<file path="config.mk">
export PLATFORM = asap7
export DESIGN_NAME = spi_ip_shift_engine
export DESIGN_NICKNAME = d
export VERILOG_FILES = /design/src/rtl/spi_ip_shift_engine.sv
export SDC_FILE = /design/constraint.sdc
export NUM_CORES = 1
export LEC_CHECK = 0
export ABC_CLOCK_PERIOD_IN_PS = 460
export BUFFER_PORTS_ARGS = -buffer_cell BUFx2_ASAP7_75t_R
export CORE_ASPECT_RATIO = 1.25
export CORE_UTILIZATION = 45
export CORNER = TC
export CTS_CLUSTER_SIZE = 28
export DETAILED_ROUTE_END_ITERATION = 12
export PLACE_DENSITY = 0.74
export SYNTH_ARGS = -nofsm -noshare
export SYNTH_HDL_FRONTEND = slang
export SYNTH_SLANG_ARGS = --single-unit
</file>
<file path="constraint.sdc">
# times in ps, capacitances in fF
create_clock -name se_clk_i -period 460 [get_ports se_clk_i]
set_clock_uncertainty 5 [all_clocks]
set_input_delay 69 -clock se_clk_i [delete_from_list [all_inputs] [get_ports se_clk_i]]
set_output_delay 69 -clock se_clk_i [all_outputs]
set_load 5 [all_outputs]
</file>
<file path="src/rtl/spi_ip_shift_engine.sv">
// SPI master shift engine: sequences slave select, enables the tick generator,
// shifts one word out on MOSI while sampling MISO, and reports the received word.
module spi_ip_shift_engine #(
    parameter int unsigned DATA_WIDTH = 8
) (
    input  logic                  se_clk_i,
    input  logic                  se_rst_n_i,
    input  logic                  se_start_i,
    input  logic                  se_abort_i,
    input  logic [DATA_WIDTH-1:0] se_tx_data_i,
    input  logic                  se_lsb_first_i,
    input  logic                  se_sck_pha_i,
    input  logic                  se_tick_i,
    input  logic                  se_tick_launch_i,
    input  logic                  se_tick_capture_i,
    input  logic                  se_miso_i,
    output logic                  se_enable_tick_o,
    output logic                  se_enable_sck_o,
    output logic                  se_enable_launch_capture_o,
    output logic                  se_ss_n_o,
    output logic                  se_mosi_o,
    output logic                  se_busy_o,
    output logic                  se_done_o,
    output logic [DATA_WIDTH-1:0] se_rx_data_o
);
    localparam int unsigned CntW = $clog2(2 * DATA_WIDTH) + 1;
    localparam logic [CntW-1:0] LastEdge = CntW'(2 * DATA_WIDTH - 1);
    localparam logic [CntW-1:0] AllEdges = CntW'(2 * DATA_WIDTH);

    typedef enum logic [1:0] {StIdle, StLead, StXfer, StTrail} state_e;

    state_e                state_q, state_d;
    logic [DATA_WIDTH-1:0] tx_q, tx_d;
    logic [DATA_WIDTH-1:0] rx_q, rx_d;
    logic [DATA_WIDTH-1:0] rx_data_q, rx_data_d;
    logic [CntW-1:0]       cnt_q, cnt_d;
    logic                  lsb_q, lsb_d;
    logic                  pha_q, pha_d;
    logic                  ss_n_q, ss_n_d;
    logic                  en_tick_q, en_tick_d;
    logic                  en_sck_q, en_sck_d;
    logic                  en_lc_q, en_lc_d;
    logic                  mosi_q, mosi_d;
    logic                  busy_q, busy_d;
    logic                  done_q, done_d;
    logic                  launch_holds;

    // First CPHA=1 launch only presents the preloaded bit; last CPHA=0 launch is the trailing edge.
    assign launch_holds = (pha_q && (cnt_q == '0)) || (!pha_q && (cnt_q == LastEdge));

    // Next-state and registered-output computation.
    always_comb begin
        state_d   = state_q;
        tx_d      = tx_q;
        rx_d      = rx_q;
        rx_data_d = rx_data_q;
        cnt_d     = cnt_q;
        lsb_d     = lsb_q;
        pha_d     = pha_q;
        ss_n_d    = ss_n_q;
        en_tick_d = en_tick_q;
        en_sck_d  = en_sck_q;
        en_lc_d   = en_lc_q;
        mosi_d    = mosi_q;
        done_d    = 1'b0;
        if (se_abort_i && (state_q != StIdle)) begin
            // Abort overrides every strobe; rx_data is deliberately preserved.
            state_d   = StIdle;
            ss_n_d    = 1'b1;
            en_tick_d = 1'b0;
            en_sck_d  = 1'b0;
            en_lc_d   = 1'b0;
            mosi_d    = 1'b0;
        end else begin
            unique case (state_q)
                StIdle: begin
                    if (se_start_i && !se_abort_i) begin
                        tx_d      = se_tx_data_i;
                        rx_d      = '0;
                        lsb_d     = se_lsb_first_i;
                        pha_d     = se_sck_pha_i;
                        mosi_d    = se_lsb_first_i ? se_tx_data_i[0]
                                                   : se_tx_data_i[DATA_WIDTH-1];
                        ss_n_d    = 1'b0;
                        en_tick_d = 1'b1;
                        cnt_d     = '0;
                        state_d   = StLead;
                    end
                end
                StLead: begin
                    if (se_tick_i) begin
                        en_sck_d = 1'b1;
                        en_lc_d  = 1'b1;
                        state_d  = StXfer;
                    end
                end
                StXfer: begin
                    if (cnt_q == AllEdges) begin
                        en_sck_d = 1'b0;
                        en_lc_d  = 1'b0;
                        state_d  = StTrail;
                    end else if (se_tick_capture_i) begin
                        // Also covers a simultaneous launch: one edge, capture only.
                        cnt_d = cnt_q + 1'b1;
                        rx_d  = lsb_q ? {se_miso_i, rx_q[DATA_WIDTH-1:1]}
                                      : {rx_q[DATA_WIDTH-2:0], se_miso_i};
                    end else if (se_tick_launch_i) begin
                        cnt_d = cnt_q + 1'b1;
                        if (!launch_holds) begin
                            if (lsb_q) begin
                                tx_d   = tx_q >> 1;
                                mosi_d = tx_q[1];
                            end else begin
                                tx_d   = tx_q << 1;
                                mosi_d = tx_q[DATA_WIDTH-2];
                            end
                        end
                    end
                end
                StTrail: begin
                    if (se_tick_i) begin
                        ss_n_d    = 1'b1;
                        en_tick_d = 1'b0;
                        mosi_d    = 1'b0;
                        done_d    = 1'b1;
                        rx_data_d = rx_q;
                        state_d   = StIdle;
                    end
                end
                default: state_d = StIdle;
            endcase
        end
        busy_d = (state_d != StIdle);
    end

    // State and output registers.
    always_ff @(posedge se_clk_i or negedge se_rst_n_i) begin
        if (!se_rst_n_i) begin
            state_q   <= StIdle;
            tx_q      <= '0;
            rx_q      <= '0;
            rx_data_q <= '0;
            cnt_q     <= '0;
            lsb_q     <= 1'b0;
            pha_q     <= 1'b0;
            ss_n_q    <= 1'b1;
            en_tick_q <= 1'b0;
            en_sck_q  <= 1'b0;
            en_lc_q   <= 1'b0;
            mosi_q    <= 1'b0;
            busy_q    <= 1'b0;
            done_q    <= 1'b0;
        end else begin
            state_q   <= state_d;
            tx_q      <= tx_d;
            rx_q      <= rx_d;
            rx_data_q <= rx_data_d;
            cnt_q     <= cnt_d;
            lsb_q     <= lsb_d;
            pha_q     <= pha_d;
            ss_n_q    <= ss_n_d;
            en_tick_q <= en_tick_d;
            en_sck_q  <= en_sck_d;
            en_lc_q   <= en_lc_d;
            mosi_q    <= mosi_d;
            busy_q    <= busy_d;
            done_q    <= done_d;
        end
    end

    assign se_enable_tick_o           = en_tick_q;
    assign se_enable_sck_o            = en_sck_q;
    assign se_enable_launch_capture_o = en_lc_q;
    assign se_ss_n_o                  = ss_n_q;
    assign se_mosi_o                  = mosi_q;
    assign se_busy_o                  = busy_q;
    assign se_done_o                  = done_q;
    assign se_rx_data_o               = rx_data_q;
endmodule

</file>
<file path="asap7_excerpts/config.mk">
# Excerpt of asap7/config.mk
# A value set with ?= is a default, which the design's own settings replace.
export DONT_USE_CELLS          = *x1p*_ASAP7* *xp*_ASAP7*
export DONT_USE_CELLS          += SDF* ICG*
export IO_PLACER_H             ?= M4
export IO_PLACER_V             ?= M5
export PLACE_DENSITY ?= 0.60
export MIN_ROUTING_LAYER       ?= M2
export MIN_CLK_ROUTING_LAYER   ?= M4
export MAX_ROUTING_LAYER       ?= M7
</file>
<file path="asap7_excerpts/tech.lef">
# Excerpt of asap7/lef/asap7_tech_1x_201209.lef
LAYER M1
  TYPE ROUTING ;
  DIRECTION VERTICAL ;
  PITCH 0.036 ;
  WIDTH 0.018 ;
END M1
LAYER M2
  TYPE ROUTING ;
  DIRECTION HORIZONTAL ;
  WIDTH 0.018 ;
  PITCH 0.045 0.036 ;
END M2
LAYER M3
  TYPE ROUTING ;
  DIRECTION VERTICAL ;
  PITCH 0.036 ;
  WIDTH 0.018 ;
END M3
LAYER M4
  TYPE ROUTING ;
  DIRECTION HORIZONTAL ;
  PITCH 0.048 ;
  WIDTH 0.024 ;
END M4
LAYER M5
  TYPE ROUTING ;
  DIRECTION VERTICAL ;
  PITCH 0.048 ;
  WIDTH 0.024 ;
END M5
LAYER M6
  TYPE ROUTING ;
  DIRECTION HORIZONTAL ;
  PITCH 0.064 ;
  WIDTH 0.032 ;
END M6
LAYER M7
  TYPE ROUTING ;
  DIRECTION VERTICAL ;
  PITCH 0.064 ;
  WIDTH 0.032 ;
  TYPE ROUTING ;
  DIRECTION VERTICAL ;
END M7
# Excerpt of asap7/lef/asap7sc7p5t_28_R_1x_220121a.lef
SITE asap7sc7p5t
  CLASS CORE ;
  SIZE 0.054 BY 0.270 ;
END asap7sc7p5t
</file>
<file path="asap7_excerpts/setRC.tcl">
# Excerpt of asap7/setRC.tcl
# kohm/um and fF/um, for estimates until the routed wires are extracted.
set_layer_rc -layer M2 -resistance 4.62311E-02 -capacitance 1.84542E-01
set_layer_rc -layer M3 -resistance 3.63251E-02 -capacitance 1.53955E-01
set_layer_rc -layer M4 -resistance 2.03083E-02 -capacitance 1.89434E-01
set_layer_rc -layer M5 -resistance 1.93005E-02 -capacitance 1.71593E-01
set_layer_rc -layer M6 -resistance 1.18619E-02 -capacitance 1.76146E-01
set_layer_rc -layer M7 -resistance 1.25311E-02 -capacitance 1.47030E-01
set_wire_rc -signal -resistance 3.23151E-02 -capacitance 1.73323E-01
set_wire_rc -clock -resistance 5.13971E-02 -capacitance 1.44549E-01
</file>
<file path="asap7_excerpts/cells.lib">
/* An excerpt, not the whole library; the values are those that the flow read. Cells: for some kinds
   of gate, the type with the most instances after synthesis of run 1. Some cells of the worst setup
   path after layout of run 1 are included. Some of that path's arcs have their delay table, in
   full. Of an arc's conditions, only those that set its delay on the path are kept. The other
   tables are samples, cut to their first index points. All files have the units and conditions of
   the first. Other cells, attributes and tables are omitted. */
/* asap7/lib/NLDM/asap7sc7p5t_INVBUF_RVT_TT_nldm_220122.lib.gz */
library (asap7sc7p5t_INVBUF_RVT_TT_nldm_211120) {
  delay_model : table_lookup;
  capacitive_load_unit (1,ff);
  leakage_power_unit : "1pW";
  time_unit : "1ps";
  voltage_unit : "1V";
  nom_temperature : 25;
  nom_voltage : 0.7;
  operating_conditions (PVT_0P7V_25C) {
    process : 1;
    temperature : 25;
    voltage : 0.7;
  }
  cell (INVx1_ASAP7_75t_R) {
    area : 0.04374;
    leakage_power () {
      value : 51.1588;
    }
    pin (Y) {
      direction : output;
      function : "!A";
    }
    pin (A) {
      direction : input;
      capacitance : 0.619928;
      rise_capacitance : 0.619928;
      fall_capacitance : 0.619647;
    }
  }
}
/* asap7/lib/NLDM/asap7sc7p5t_OA_RVT_TT_nldm_211120.lib.gz */
library (asap7sc7p5t_OA_RVT_TT_nldm_211120) {
  lu_table_template (delay_template_7x7_x1) {
    variable_1 : input_net_transition;
    variable_2 : total_output_net_capacitance;
  }
  cell (OA21x2_ASAP7_75t_R) {
    area : 0.10206;
    leakage_power () {
      value : 177.822;
    }
    pin (Y) {
      direction : output;
      function : "(A1 * B) + (A2 * B)";
    }
    pin (A1) {
      direction : input;
      capacitance : 0.554684;
      rise_capacitance : 0.547145;
      fall_capacitance : 0.554684;
    }
    pin (A2) {
      direction : input;
      capacitance : 0.584891;
      rise_capacitance : 0.583924;
      fall_capacitance : 0.584891;
    }
    pin (B) {
      direction : input;
      capacitance : 0.572654;
      rise_capacitance : 0.572654;
      fall_capacitance : 0.565111;
    }
  }
  cell (OAI21x1_ASAP7_75t_R) {
    area : 0.11664;
    pin (Y) {
      direction : output;
      function : "(!A1 * !A2) + (!B)";
      timing () {
        related_pin : "B";
        timing_sense : negative_unate;
        timing_type : combinational;
        when : "(!A1 * A2)";
        cell_rise (delay_template_7x7_x1) {
          index_1 ("5, 10, 20, 40, 80, 160, 320");
          index_2 ("0.72, 1.44, 2.88, 5.76, 11.52, 23.04, 46.08");
          values ( \
            "5.88369, 7.38164, 10.3578, 16.1743, 27.6714, 50.6539, 96.2304", \
            "7.60253, 9.22537, 12.1412, 17.976, 29.5605, 52.441, 97.9558", \
            "10.0604, 12.2765, 15.8883, 21.7398, 33.3176, 56.1454, 101.611", \
            "13.3827, 16.5399, 21.5145, 29.0774, 40.9278, 63.4128, 109.339", \
            "17.9001, 22.2885, 29.1687, 39.7426, 55.1024, 79.0053, 123.973", \
            "23.9921, 30.0369, 39.4875, 54.3169, 75.889, 107.361, 154.853", \
            "32.6278, 40.5544, 53.4187, 73.6242, 103.975, 147.918, 211.22" \
          );
        }
      }
    }
    pin (A1) {
      direction : input;
      capacitance : 1.1124;
      rise_capacitance : 1.1124;
      fall_capacitance : 1.09705;
    }
    pin (A2) {
      direction : input;
      capacitance : 0.952497;
      rise_capacitance : 0.952497;
      fall_capacitance : 0.952422;
    }
    pin (B) {
      direction : input;
      capacitance : 1.25069;
      rise_capacitance : 1.24855;
      fall_capacitance : 1.25069;
    }
  }
}
/* asap7/lib/NLDM/asap7sc7p5t_SEQ_RVT_TT_nldm_220123.lib */
library (asap7sc7p5t_SEQ_RVT_TT_nldm_220123) {
  power_lut_template (passive_power_template_7x1) {
    variable_1 : input_transition_time;
  }
  cell (DFFASRHQNx1_ASAP7_75t_R) {
    area : 0.37908;
    leakage_power () {
      value : 288.555;
    }
    pin (QN) {
      direction : output;
      function : "IQN";
    }
    pin (CLK) {
      direction : input;
      capacitance : 0.462899;
      rise_capacitance : 0.462899;
      fall_capacitance : 0.461096;
      internal_power () {
        when : "(!D * !RESETN * !SETN * !QN)";
        rise_power (passive_power_template_7x1) {
          index_1 ("5, 10");
          values ( \
            "0.267014, 0.264108" \
          );
        }
      }
    }
    pin (D) {
      direction : input;
      capacitance : 0.561679;
      rise_capacitance : 0.561679;
      fall_capacitance : 0.558755;
    }
    pin (RESETN) {
      direction : input;
      capacitance : 0.73979;
      rise_capacitance : 0.73979;
      fall_capacitance : 0.737324;
    }
    pin (SETN) {
      direction : input;
      capacitance : 1.07945;
      rise_capacitance : 1.07724;
      fall_capacitance : 1.07945;
    }
    ff (IQN,IQNN) {
      clear : "!SETN";
      clocked_on : "CLK";
      next_state : "!D";
      preset : "!RESETN";
    }
  }
}
/* asap7/lib/NLDM/asap7sc7p5t_SIMPLE_RVT_TT_nldm_211120.lib.gz */
library (asap7sc7p5t_SIMPLE_RVT_TT_nldm_211120) {
  lu_table_template (delay_template_7x7_x1) {
    variable_1 : input_net_transition;
    variable_2 : total_output_net_capacitance;
  }
  power_lut_template (power_template_7x7_x1) {
    variable_1 : input_transition_time;
    variable_2 : total_output_net_capacitance;
  }
  cell (NAND2x1_ASAP7_75t_R) {
    area : 0.08748;
    leakage_power () {
      value : 91.2355;
    }
    pin (Y) {
      direction : output;
      function : "(!A) + (!B)";
      internal_power () {
        related_pin : "B";
        rise_power (power_template_7x7_x1) {
          index_1 ("5, 10");
          index_2 ("0.72, 1.44");
          values ( \
            "0.193895, 0.201608", \
            "0.186267, 0.19231" \
          );
        }
      }
    }
    pin (A) {
      direction : input;
      capacitance : 0.990183;
      rise_capacitance : 0.990183;
      fall_capacitance : 0.953971;
    }
    pin (B) {
      direction : input;
      capacitance : 0.990331;
      rise_capacitance : 0.988843;
      fall_capacitance : 0.990331;
    }
  }
  cell (OR3x1_ASAP7_75t_R) {
    area : 0.08748;
    pin (Y) {
      direction : output;
      function : "(A) + (B) + (C)";
      timing () {
        related_pin : "C";
        timing_sense : positive_unate;
        timing_type : combinational;
        cell_fall (delay_template_7x7_x1) {
          index_1 ("5, 10, 20, 40, 80, 160, 320");
          index_2 ("0.72, 1.44, 2.88, 5.76, 11.52, 23.04, 46.08");
          values ( \
            "27.9606, 31.5357, 37.4773, 47.77, 66.8839, 104.335, 178.991", \
            "29.074, 32.6708, 38.621, 48.8835, 68.0187, 105.477, 180.134", \
            "31.1625, 34.7543, 40.6799, 50.9759, 70.111, 107.56, 182.219", \
            "34.8504, 38.4776, 44.4442, 54.7112, 73.8859, 111.315, 185.969", \
            "40.131, 43.9123, 50.0861, 60.5315, 79.814, 117.305, 191.944", \
            "47.9471, 51.9898, 58.5046, 69.3361, 88.8213, 126.511, 201.259", \
            "60.1479, 64.6324, 71.6151, 82.9485, 102.859, 140.383, 215.225" \
          );
        }
      }
    }
    pin (A) {
      direction : input;
      capacitance : 0.591509;
      rise_capacitance : 0.591509;
      fall_capacitance : 0.589412;
    }
    pin (B) {
      direction : input;
      capacitance : 0.553062;
      rise_capacitance : 0.541743;
      fall_capacitance : 0.553062;
    }
    pin (C) {
      direction : input;
      capacitance : 0.553348;
      rise_capacitance : 0.540973;
      fall_capacitance : 0.553348;
    }
  }
}
</file>
-- The excerpt's cells in the synthesized netlist of run 1
- cells by type (library cell ; count ; area (um2)):
    DFFASRHQNx1 ; 39 ; 14.784
    NAND2x1 ; 37 ; 3.237
    INVx1 ; 37 ; 1.618
    OA21x2 ; 31 ; 3.164
    OAI21x1 ; 7 ; 0.816
    OR3x1 ; 4 ; 0.350
    types not in the excerpt (21) ; 94 ; 9.667
    total ; 249 ; 33.636

-- Slew, load and delay along the final worst setup path of run 1
Extracted parasitics: loads include the wires, and delays are computed at the effective capacitance, not at the whole load.
- path kind: reg-to-reg
- clock arrival at the launching flip-flop: 53.6 ps
- arcs (library cell ; pins ; edge in and out ; input wire delay (ps) ; slew at the input (ps) ; load capacitance (fF) ; cell delay (ps)):
    DFFASRHQNx1 ; CLK to QN ; rise to rise ; 0.0 ; 35.9 ; 6.26 ; 90.5
    NAND2x1 ; A to Y ; rise to fall ; 0.7 ; 69.2 ; 3.59 ; 28.1
    OR3x1 ; C to Y ; fall to fall ; 0.3 ; 34.1 ; 4.52 ; 49.0
    BUFx3 ; A to Y ; fall to fall ; 0.5 ; 38.9 ; 7.14 ; 35.4
    AO221x2 ; A1 to Y ; fall to fall ; 0.6 ; 22.1 ; 9.12 ; 56.0
    OR4x2 ; D to Y ; fall to fall ; 0.7 ; 42.9 ; 1.27 ; 51.5
    OAI21x1 ; B to Y ; fall to rise ; 0.0 ; 17.0 ; 0.66 ; 9.1
- arrival time: 375.9 ps
- required time: 487.4 ps
- setup slack: 111.4 ps

==> flow_metrics.tcl, run 1 <==
set metrics [dict create \
    status "finished, final reports clean" \
    die_w_um 9.73 \
    crit_family "simple AND/OR/NAND/NOR gates" \
    ys_top_cells_by_count "DFFASRHQNx1, INVx1, NAND2x1, OA21x2, OA211x2" \
    hp-class "input port to flop" \
    hold_viol_final 0 \
    cts_sinks 39 \
    rsz0062_at_grt "no" \
    first_iter_violations 50 \
    async_flop_share 1.00 \
    synth_cells 249 \
    io_pins 33 \
    critPathBufInv 1 \
    post-place-ws_ps 117 \
    worstPathArrival_ps 376 \
    overflow 0 \
    final_area_um2 39.2 \
    peakVddDrop_mv 2.56 \
    gp_congestion 0.519 \
    crit_fanout 10 \
    finalCriticalPeriod_ps 349 \
    avgSynthCellArea_um2 0.135 \
    clk_latency_ps 54 \
    synth_cell_types 27 \
    cp-start-kind "flop" \
    drc 0 \
    post_cts_resized 0 \
    yosysTopAreaCellShare 0.440 \
    place_hpwl_um 422 \
    via_per_inst 6.02 \
    setup.worst_path.end_class "flop" \
    r2r_cells 6 \
    tightestPinTransition_ps 175 \
    synth_ff_type "DFFASRHQNx1" \
    ant_nets 0 \
    start_util 0.464 \
    slew_violations 0 \
    maxCapViolCount 0 \
    core_um2 72.5 \
    clock_path_buffers 2 \
    portBuffers 32 \
    root_buffer "BUFx2" \
    fp-row-count 35 \
    fin_crit_sh 0.758 \
    fillerInstances 403 \
    max_stage_delay_ps 91 \
    criticalPathCategory "flop to flop" \
    dr.pass1.iters 3 \
    clk_pin_slew_ps 36 \
    die_area_um2 114 \
    worst-path-stages 6 \
    finalNetCount 331 \
    powerDensity_mw_per_mm2 10200 \
    layout-drive-gt1-share 0.344 \
    ys_seq_elements 39 \
    tns_ps 0 \
    ys.warnings.count 1 \
    die_h_um 11.7 \
    yosys.area.top_type "DFFASRHQNx1" \
    leakagePower_uw 0.0256 \
    antennaDiodeCount 0 \
    drt-wirelength-per-cell_um 1.47 \
    synth.most_common_cell "DFFASRHQNx1" \
    cts-buffers-inserted 5 \
    min_path_cells 2 \
    htreeDepth 2 \
    holdBufCountCts 0 \
    fmax_mhz 2870 \
    cp_cell_sequence "NAND2x1, OR3x1, BUFx3, AO221x2, OR4x2, OAI21x1" \
    synth.area.top_cells "DFFASRHQNx1, NAND2x1, OA21x2" \
    setup_viol 0 \
    grt_max_degree 40 \
    maxSlewHeadroom 0.452 \
    vias 2310 \
    grt_use_total 0.0618 \
    syn-cell-area_um2 33.6 \
    grt_pass1_vias 2162 \
    wl_um 563 \
    grt_pass1_wl_um 933 \
    crit_slowest_cell "DFFASRHQNx1" \
    register_area_um2 14.8 \
    ys_seq_area_frac 0.440 \
    post-cts-setup-buffers 0 \
    dpl_cell_area_um2 38.5 \
    finalWorstSetupSlack_ps 111 \
    area_growth_pct 16.5 \
    multiInputGateArea_um2 15.6 \
    cts_tree "done" \
    worstPathRequired_ps 487 \
]
kinds of logic (layout without fill, tap and decap cells):
kind of cell	after synthesis	in the layout	synth area share
other	1	39	0.00130
buffers and inverters	54	81	0.0941
AOI/OAI and AO/OA	76	76	0.249
and+or+nand+nor	79	79	0.216
DFF	39	39	0.440
routing by layer:
metal / vias up / track usage / wire length (um)
M7: - / 0 / 0
M4: 24 / 0.0169 / 35
M5: 0 / 0.0193 / 18
M3: 91 / 0.135 / 298
M2: 1281 / 0.129 / 210
M1: 914 / - / -
M6: 0 / 0 / 0
state kept, by name, summed over array words and instances (netlist names):
register                    count
tx_q                            8
se_busy_o                       1
se_ss_n_o                       1
se_enable_tick_o                1
cnt_q                           5
se_done_o                       1
se_enable_launch_capture_o      1
se_mosi_o                       1
pha_q                           1
state_q                         2
se_rx_data_o                    8
lsb_q                           1
rx_q                            8
power by group:
group          total [uW]  internal [uW]  switching (uW)
clock                55.7           24.4            31.3
sequential            169            138            31.5
combinational         174           77.8            95.9
placed cells by master (no fill, tap or decap):
cell | synthesis | layout
OA22x2 | 1 | 1
OR4x2 | 2 | 2
AO221x2 | 1 | 1
BUFx2 | 7 | 39
TIEHIx1 | 1 | 39
OA21x2 | 31 | 31
AOI21x1 | 8 | 8
AO32x1 | 2 | 2
NOR2x1 | 9 | 9
AND3x1 | 5 | 5
BUFx10 | 0 | 1
AO21x1 | 9 | 9
BUFx3 | 6 | 3
INVx3 | 1 | 1
OA211x2 | 14 | 14
OAI21x1 | 7 | 7
NOR2x2 | 1 | 1
INVx1 | 37 | 37
OA31x2 | 1 | 1
NOR3x1 | 1 | 1
AND2x2 | 11 | 11
AND4x2 | 2 | 2
AO221x1 | 2 | 2
OR3x1 | 4 | 4
DFFASRHQNx1 | 39 | 39
NAND2x1 | 37 | 37
OR4x1 | 7 | 7
cell type report:
class	count	area share
clock buffers	8	0.0182
inverters	38	0.0432
well taps	70	0.0521
flip-flops and latches	39	0.377
repair buffers	35	0.0662
multi-input cells	155	0.399
tie cells	39	0.0435
through the flow:
stage               instances  total power (uW)  hold WS, ps  utilization
CTS                       384               402         24.8        0.541
global placement          376               345         52.8        0.531
global route              384               415         21.2        0.541
finish                    384               399         26.4        0.541
floorplan                 287               320         37.3            -
detailed placement        376               347         53.6        0.531
final timing paths:
path                                  startpoint          endpoint  slack [ps]
max in group asynchronous             se_rst_n_i         se_ss_n_o         338
worst min register to register  se_enable_tick_o  se_enable_tick_o          52
min in group asynchronous             se_rst_n_i           tx_q[4]          35
worst max register to register        state_q[1]          cnt_q[1]         111
worst max-delay path                  state_q[1]          cnt_q[1]         111
worst min-delay path                se_sck_pha_i             pha_q          26
No activity file was read; power rests on OpenSTA's default activity.
==> inputs of run 2 (changes only) <==
--- a/config.mk
+++ b/config.mk
@@ -5,7 +5,7 @@
 export SDC_FILE = /design/constraint.sdc
 export NUM_CORES = 1
 export LEC_CHECK = 0
-export ABC_CLOCK_PERIOD_IN_PS = 460
+export ABC_CLOCK_PERIOD_IN_PS = 332
 export BUFFER_PORTS_ARGS = -buffer_cell BUFx2_ASAP7_75t_R
 export CORE_ASPECT_RATIO = 1.25
 export CORE_UTILIZATION = 45
==> constraint.sdc (replaced) <==
# times in ps, capacitances in fF
create_clock -name se_clk_i -period 332 [get_ports se_clk_i]
set_clock_uncertainty 5 [all_clocks]
set_input_delay 49.8 -clock se_clk_i [delete_from_list [all_inputs] [get_ports se_clk_i]]
set_output_delay 49.8 -clock se_clk_i [all_outputs]
set_load 5 [all_outputs]
==> run 2 against run 1 <==
Against the previous run:
- via count increased by 1.9%
- utilization increased by 1.2 points
- global-route usage increased by 0.55 points
- count of clock-buffer cells in the layout decreased by 1
- die area unchanged
- flip-flop and latch count unchanged
- fmax increased by 14%
- routed wire length increased by 6.2%
- final area increased by 2.2%
- setup slack got worse by 84 ps
- register-to-register slack got worse by 84 ps
==> flow_metrics.tcl, run 2 (synthesis results as in run 1) <==
set metrics [dict create \
    finalWorstSetupSlack_ps 27.4 \
    grt_pass1_wl_um 1010 \
    peakVddDrop_mv 2.60 \
    layout-drive-gt1-share 0.362 \
    hold_viol_final 0 \
    place_hpwl_um 457 \
    die_w_um 9.73 \
    setup.worst_path.end_class "flop" \
    drc 0 \
    grt_util_m2 0.127 \
    cts_sinks 39 \
    gp_congestion 0.530 \
    portBuffers 32 \
    powerDensity_mw_per_mm2 14200 \
    finalNetCount 340 \
    post_cts_resized 0 \
    vias 2355 \
    clock_path_buffers 2 \
    overflow 0 \
    maxCapViolCount 0 \
    first_iter_violations 30 \
    gr-usage-m3 0.156 \
    root_buffer "BUFx2" \
    clk_pin_slew_ps 37 \
    antennaDiodeCount 0 \
    core_um2 72.5 \
    r2r_end "tx_q[4]" \
    setup_viol 0 \
    cts_tree "done" \
    grtUsagem4 0.0197 \
    grt_use_total 0.0672 \
    combPwrFrac 0.447 \
    rrSetupSlack_ps 27 \
    die_area_um2 114 \
    clockPowerShare 0.151 \
    clk_latency_ps 54 \
    switchingPower_uw 226 \
    slew_violations 0 \
    ant_nets 0 \
    fin_crit_sh 0.918 \
    wl_um 598 \
    htreeDepth 2 \
    tightestPinTransition_ps 82.7 \
    worstPathArrival_ps 352 \
    grt_pass1_vias 2331 \
    cts-buffers-inserted 5 \
    leakagePower_uw 0.0270 \
    drt-wirelength-per-cell_um 1.52 \
    crit_fanout 9 \
    swShare 0.397 \
    die_h_um 11.7 \
    final_cell_mix "DFFASRHQNx1, TIEHIx1, BUFx2, INVx1, NAND2x1" \
    layout.cells.non_filler 393 \
    area_growth_pct 19.1 \
    hp-class "input port to asynchronous set/reset pin" \
    r2r_cells 5 \
    dr.pass1.iters 3 \
    fillerInstances 425 \
    grt_max_degree 28 \
    maxSlewHeadroom 0.741 \
    fmax_mhz 3280 \
    rsz0062_at_grt "no" \
    intPower_uw 343 \
    seqPwrFrac 0.402 \
    cp-start-kind "flop" \
    dp.cells 384 \
    fp-row-count 35 \
    criticalPathCategory "flop to flop" \
    post-place-ws_ps 33.1 \
    status "finished, final reports clean" \
    r2r_start "cnt_q[1]" \
    worstPathRequired_ps 380 \
    tns_ps 0 \
    top_usage_layer "M3" \
    io_pins 33 \
    finalCriticalPeriod_ps 305 \
    via_per_inst 5.99 \
    start_util 0.464 \
]
## run 2: critical path, stage by stage (launching register included)
cell and delay [ps]:
DFFASRHQNx1 83, AND4x2 50, AND4x2 45, AO21x1 49
NOR2x2 36, OA21x2 33
## run 2: area by class of cell
cell class,count,area [um^2],area share
multi-input cells,155,15.6,0.391
flip-flops and latches,39,14.8,0.369
repair buffers,44,3.37,0.0841
well taps,70,2.04,0.0510
tie cells,39,1.71,0.0426
inverters,38,1.69,0.0422
clock buffers,7,0.744,0.0186
clock inverters,1,0.0729,0.00182
## run 2: metal layers
layer	part of all wire	wire (um)	vias up
M7	0	0	-
M6	0	0	0
M5	0.032	19	0
M4	0.065	39	23
M3	0.55	329	88
M2	0.35	210	1312
M1	-	-	932
## run 2: stage by stage
step	area, um^2	hold WS (ps)	utilization	total power, uW
CTS	40.1	2.29	0.553	573
finish	40.1	1.58	0.553	569
global route	40.1	0.599	0.553	590
detailed placement	39.2	51.5	0.540	489
global placement	39.2	51.7	0.540	485
floorplan	35.3	18.1	-	443
## run 2: repair_timing
action / CTS / global route
hold buffers: 1 / 0
hold endpoints to repair: 12 / 0
setup buffers: 0 / 0
## run 2: worst max path at each step
stage	start	end	slack (ps)	cells after the start
floorplan	state_q[1]	cnt_q[1]	40	6
global placement	state_q[1]	cnt_q[1]	35	5
detailed placement	state_q[1]	cnt_q[1]	33	5
CTS	state_q[1]	cnt_q[1]	29	5
global route	state_q[1]	cnt_q[1]	22	5
finish	cnt_q[1]	tx_q[4]	27	5
## run 2: power groups by stage
stage | Sequential [uW] | Clock, uW | Combinational, uW
global route | 233 | 90.6 | 267
floorplan | 228 | 0 | 215
detailed placement | 234 | 0 | 254
global placement | 233 | 0 | 252
CTS | 229 | 87.4 | 256
finish | 229 | 86.0 | 254
==> inputs of run 3 (changes only) <==
--- a/config.mk
+++ b/config.mk
@@ -12,6 +12,7 @@
 export CORNER = TC
 export CTS_CLUSTER_SIZE = 28
 export DETAILED_ROUTE_END_ITERATION = 12
+export MAX_ROUTING_LAYER = M5
 export PLACE_DENSITY = 0.74
 export SYNTH_ARGS = -nofsm -noshare
 export SYNTH_HDL_FRONTEND = slang
==> run 3 against run 2 <==
Against the previous run:
- non-clock buffer count did not move
- flip-flop and latch count did not move
- final cell count did not move
- hold slack improved by 1.0 ps
- first-iteration DRC count did not move
- critical path depth did not move
- sequential share of layout area did not move
- critical endpoint is now cnt_q[1]
- final area did not move
==> flow_metrics.tcl, run 3 (synthesis results as in run 1) <==
set metrics [dict create \
    fin_crit_sh 0.919 \
    die_w_um 9.73 \
    rsz0062_at_grt "no" \
    cts_tree "done" \
    cp_cell_sequence "NAND2x1, OR3x1, AO221x2, OR4x2, OAI21x1" \
    grt_pass1_vias 2343 \
    wl_um 589 \
    intPower_uw 343 \
    clk_latency_ps 55 \
    final_cell_mix "DFFASRHQNx1, TIEHIx1, BUFx2, INVx1, NAND2x1" \
    final_area_um2 40.1 \
    grt_use_total 0.0877 \
    place_hpwl_um 453 \
    fillerInstances 424 \
    switchingPower_uw 226 \
    crit_slowest_cell "DFFASRHQNx1" \
    fp-row-count 35 \
    clk_pin_slew_ps 37 \
    criticalPathCategory "flop to flop" \
    area_growth_pct 19.1 \
    max_stage_delay_ps 91 \
    portBuffers 32 \
    r2r_end "cnt_q[1]" \
    seqPwrFrac 0.402 \
    dr.pass1.iters 3 \
    slew_violations 0 \
    grt_max_degree 28 \
    overflow 0 \
    maxCapViolCount 0 \
    swShare 0.397 \
    finalNetCount 340 \
    tightestPinTransition_ps 85.0 \
    combPwrFrac 0.447 \
    clockPowerShare 0.151 \
    cts_sinks 39 \
    layout-drive-gt1-share 0.362 \
    io_pins 33 \
    vias 2371 \
    crit_fanout 10 \
    hp-class "input port to asynchronous set/reset pin" \
    cp-start-kind "flop" \
    peakVddDrop_mv 2.67 \
    r2r_start "state_q[1]" \
    r2r_cells 5 \
    status "finished, final reports clean" \
    grt_pass1_wl_um 1010 \
    setup.worst_path.end_class "flop" \
    finalCriticalPeriod_ps 305 \
    worstPathArrival_ps 334 \
    setup_viol 0 \
    rrSetupSlack_ps 27 \
    root_buffer "BUFx2" \
    via_per_inst 6.03 \
    die_area_um2 114 \
    ant_nets 0 \
    die_h_um 11.7 \
    powerDensity_mw_per_mm2 14200 \
    gp_congestion 0.547 \
    antennaDiodeCount 0 \
    first_iter_violations 30 \
    post_cts_resized 0 \
    drc 0 \
    core_um2 72.5 \
    dpl_cell_area_um2 39.2 \
    leakagePower_uw 0.0270 \
    post-cts-setup-buffers 0 \
    start_util 0.464 \
    htreeDepth 2 \
    tns_ps 0 \
    maxSlewHeadroom 0.734 \
    hold_viol_final 0 \
    drt-wirelength-per-cell_um 1.50 \
    clock_path_buffers 2 \
    cts-buffers-inserted 5 \
    fmax_mhz 3280 \
    worstPathRequired_ps 361 \
]
[run 3: layer usage]
layer  vias to the layer above  wire (um)  track usage
M1                         932          -            -
M2                        1326        224        0.134
M3                          89        312        0.153
M4                          24         32       0.0155
M5                           0         19       0.0222
M6                           0          0            -
M7                           -          0            -
[run 3: how the worst max path moves through the flow]
stage                          start        to  depth (start not counted)
final                     state_q[1]  cnt_q[1]                          5
after global routing      state_q[1]  cnt_q[1]                          5
after CTS                 state_q[1]  cnt_q[1]                          5
after detailed placement  state_q[1]  cnt_q[1]                          5
after global placement    state_q[1]  cnt_q[1]                          5
after floorplan           state_q[1]  cnt_q[1]                          6
[run 3: worst max-delay path: cells and delay by family, from the launching register on]
kind,cells,cell delay (ps)
DFF,1,91
and+or+nand+nor,3,118
AOI/OAI and AO/OA,2,69
[run 3: cell type report]
type,count,area (um^2),share of cell area
Clock inverter,1,0.0729,0.00182
Inverter,38,1.69,0.0422
Multi-Input combinational cell,155,15.6,0.391
Tie cell,39,1.71,0.0426
Sequential cell,39,14.8,0.369
Tap cell,70,2.04,0.0510
Timing Repair Buffer,44,3.37,0.0841
Clock buffer,7,0.744,0.0186
[run 3: power by group through the flow]
stage | logic (uW) | registers (uW) | clock network [uW]
6_report | 255 | 229 | 86.0
4_1_cts | 256 | 229 | 87.2
3_3_place_gp | 252 | 233 | 0
3_5_place_dp | 255 | 234 | 0
5_1_grt | 268 | 232 | 90.9
2_1_floorplan | 215 | 228 | 0
[run 3: per-stage QoR]
stage / worst slack, ps / total power (uW) / utilization / hold WS [ps] / instances
2_1_floorplan: 40.2 / 443 / - / 18.1 / 287
3_5_place_dp: 32.5 / 489 / 0.540 / 51.7 / 384
5_1_grt: 21.6 / 591 / 0.553 / 0.234 / 393
6_report: 27.0 / 569 / 0.553 / 2.59 / 393
3_3_place_gp: 35.2 / 485 / 0.540 / 51.7 / 384
4_1_cts: 28.5 / 572 / 0.553 / 2.34 / 393
[run 3: repair_timing]
item | CTS | global route
hold buffers | 1 | 0
setup endpoints to repair | 0 | 0
hold endpoints to repair | 12 | 0
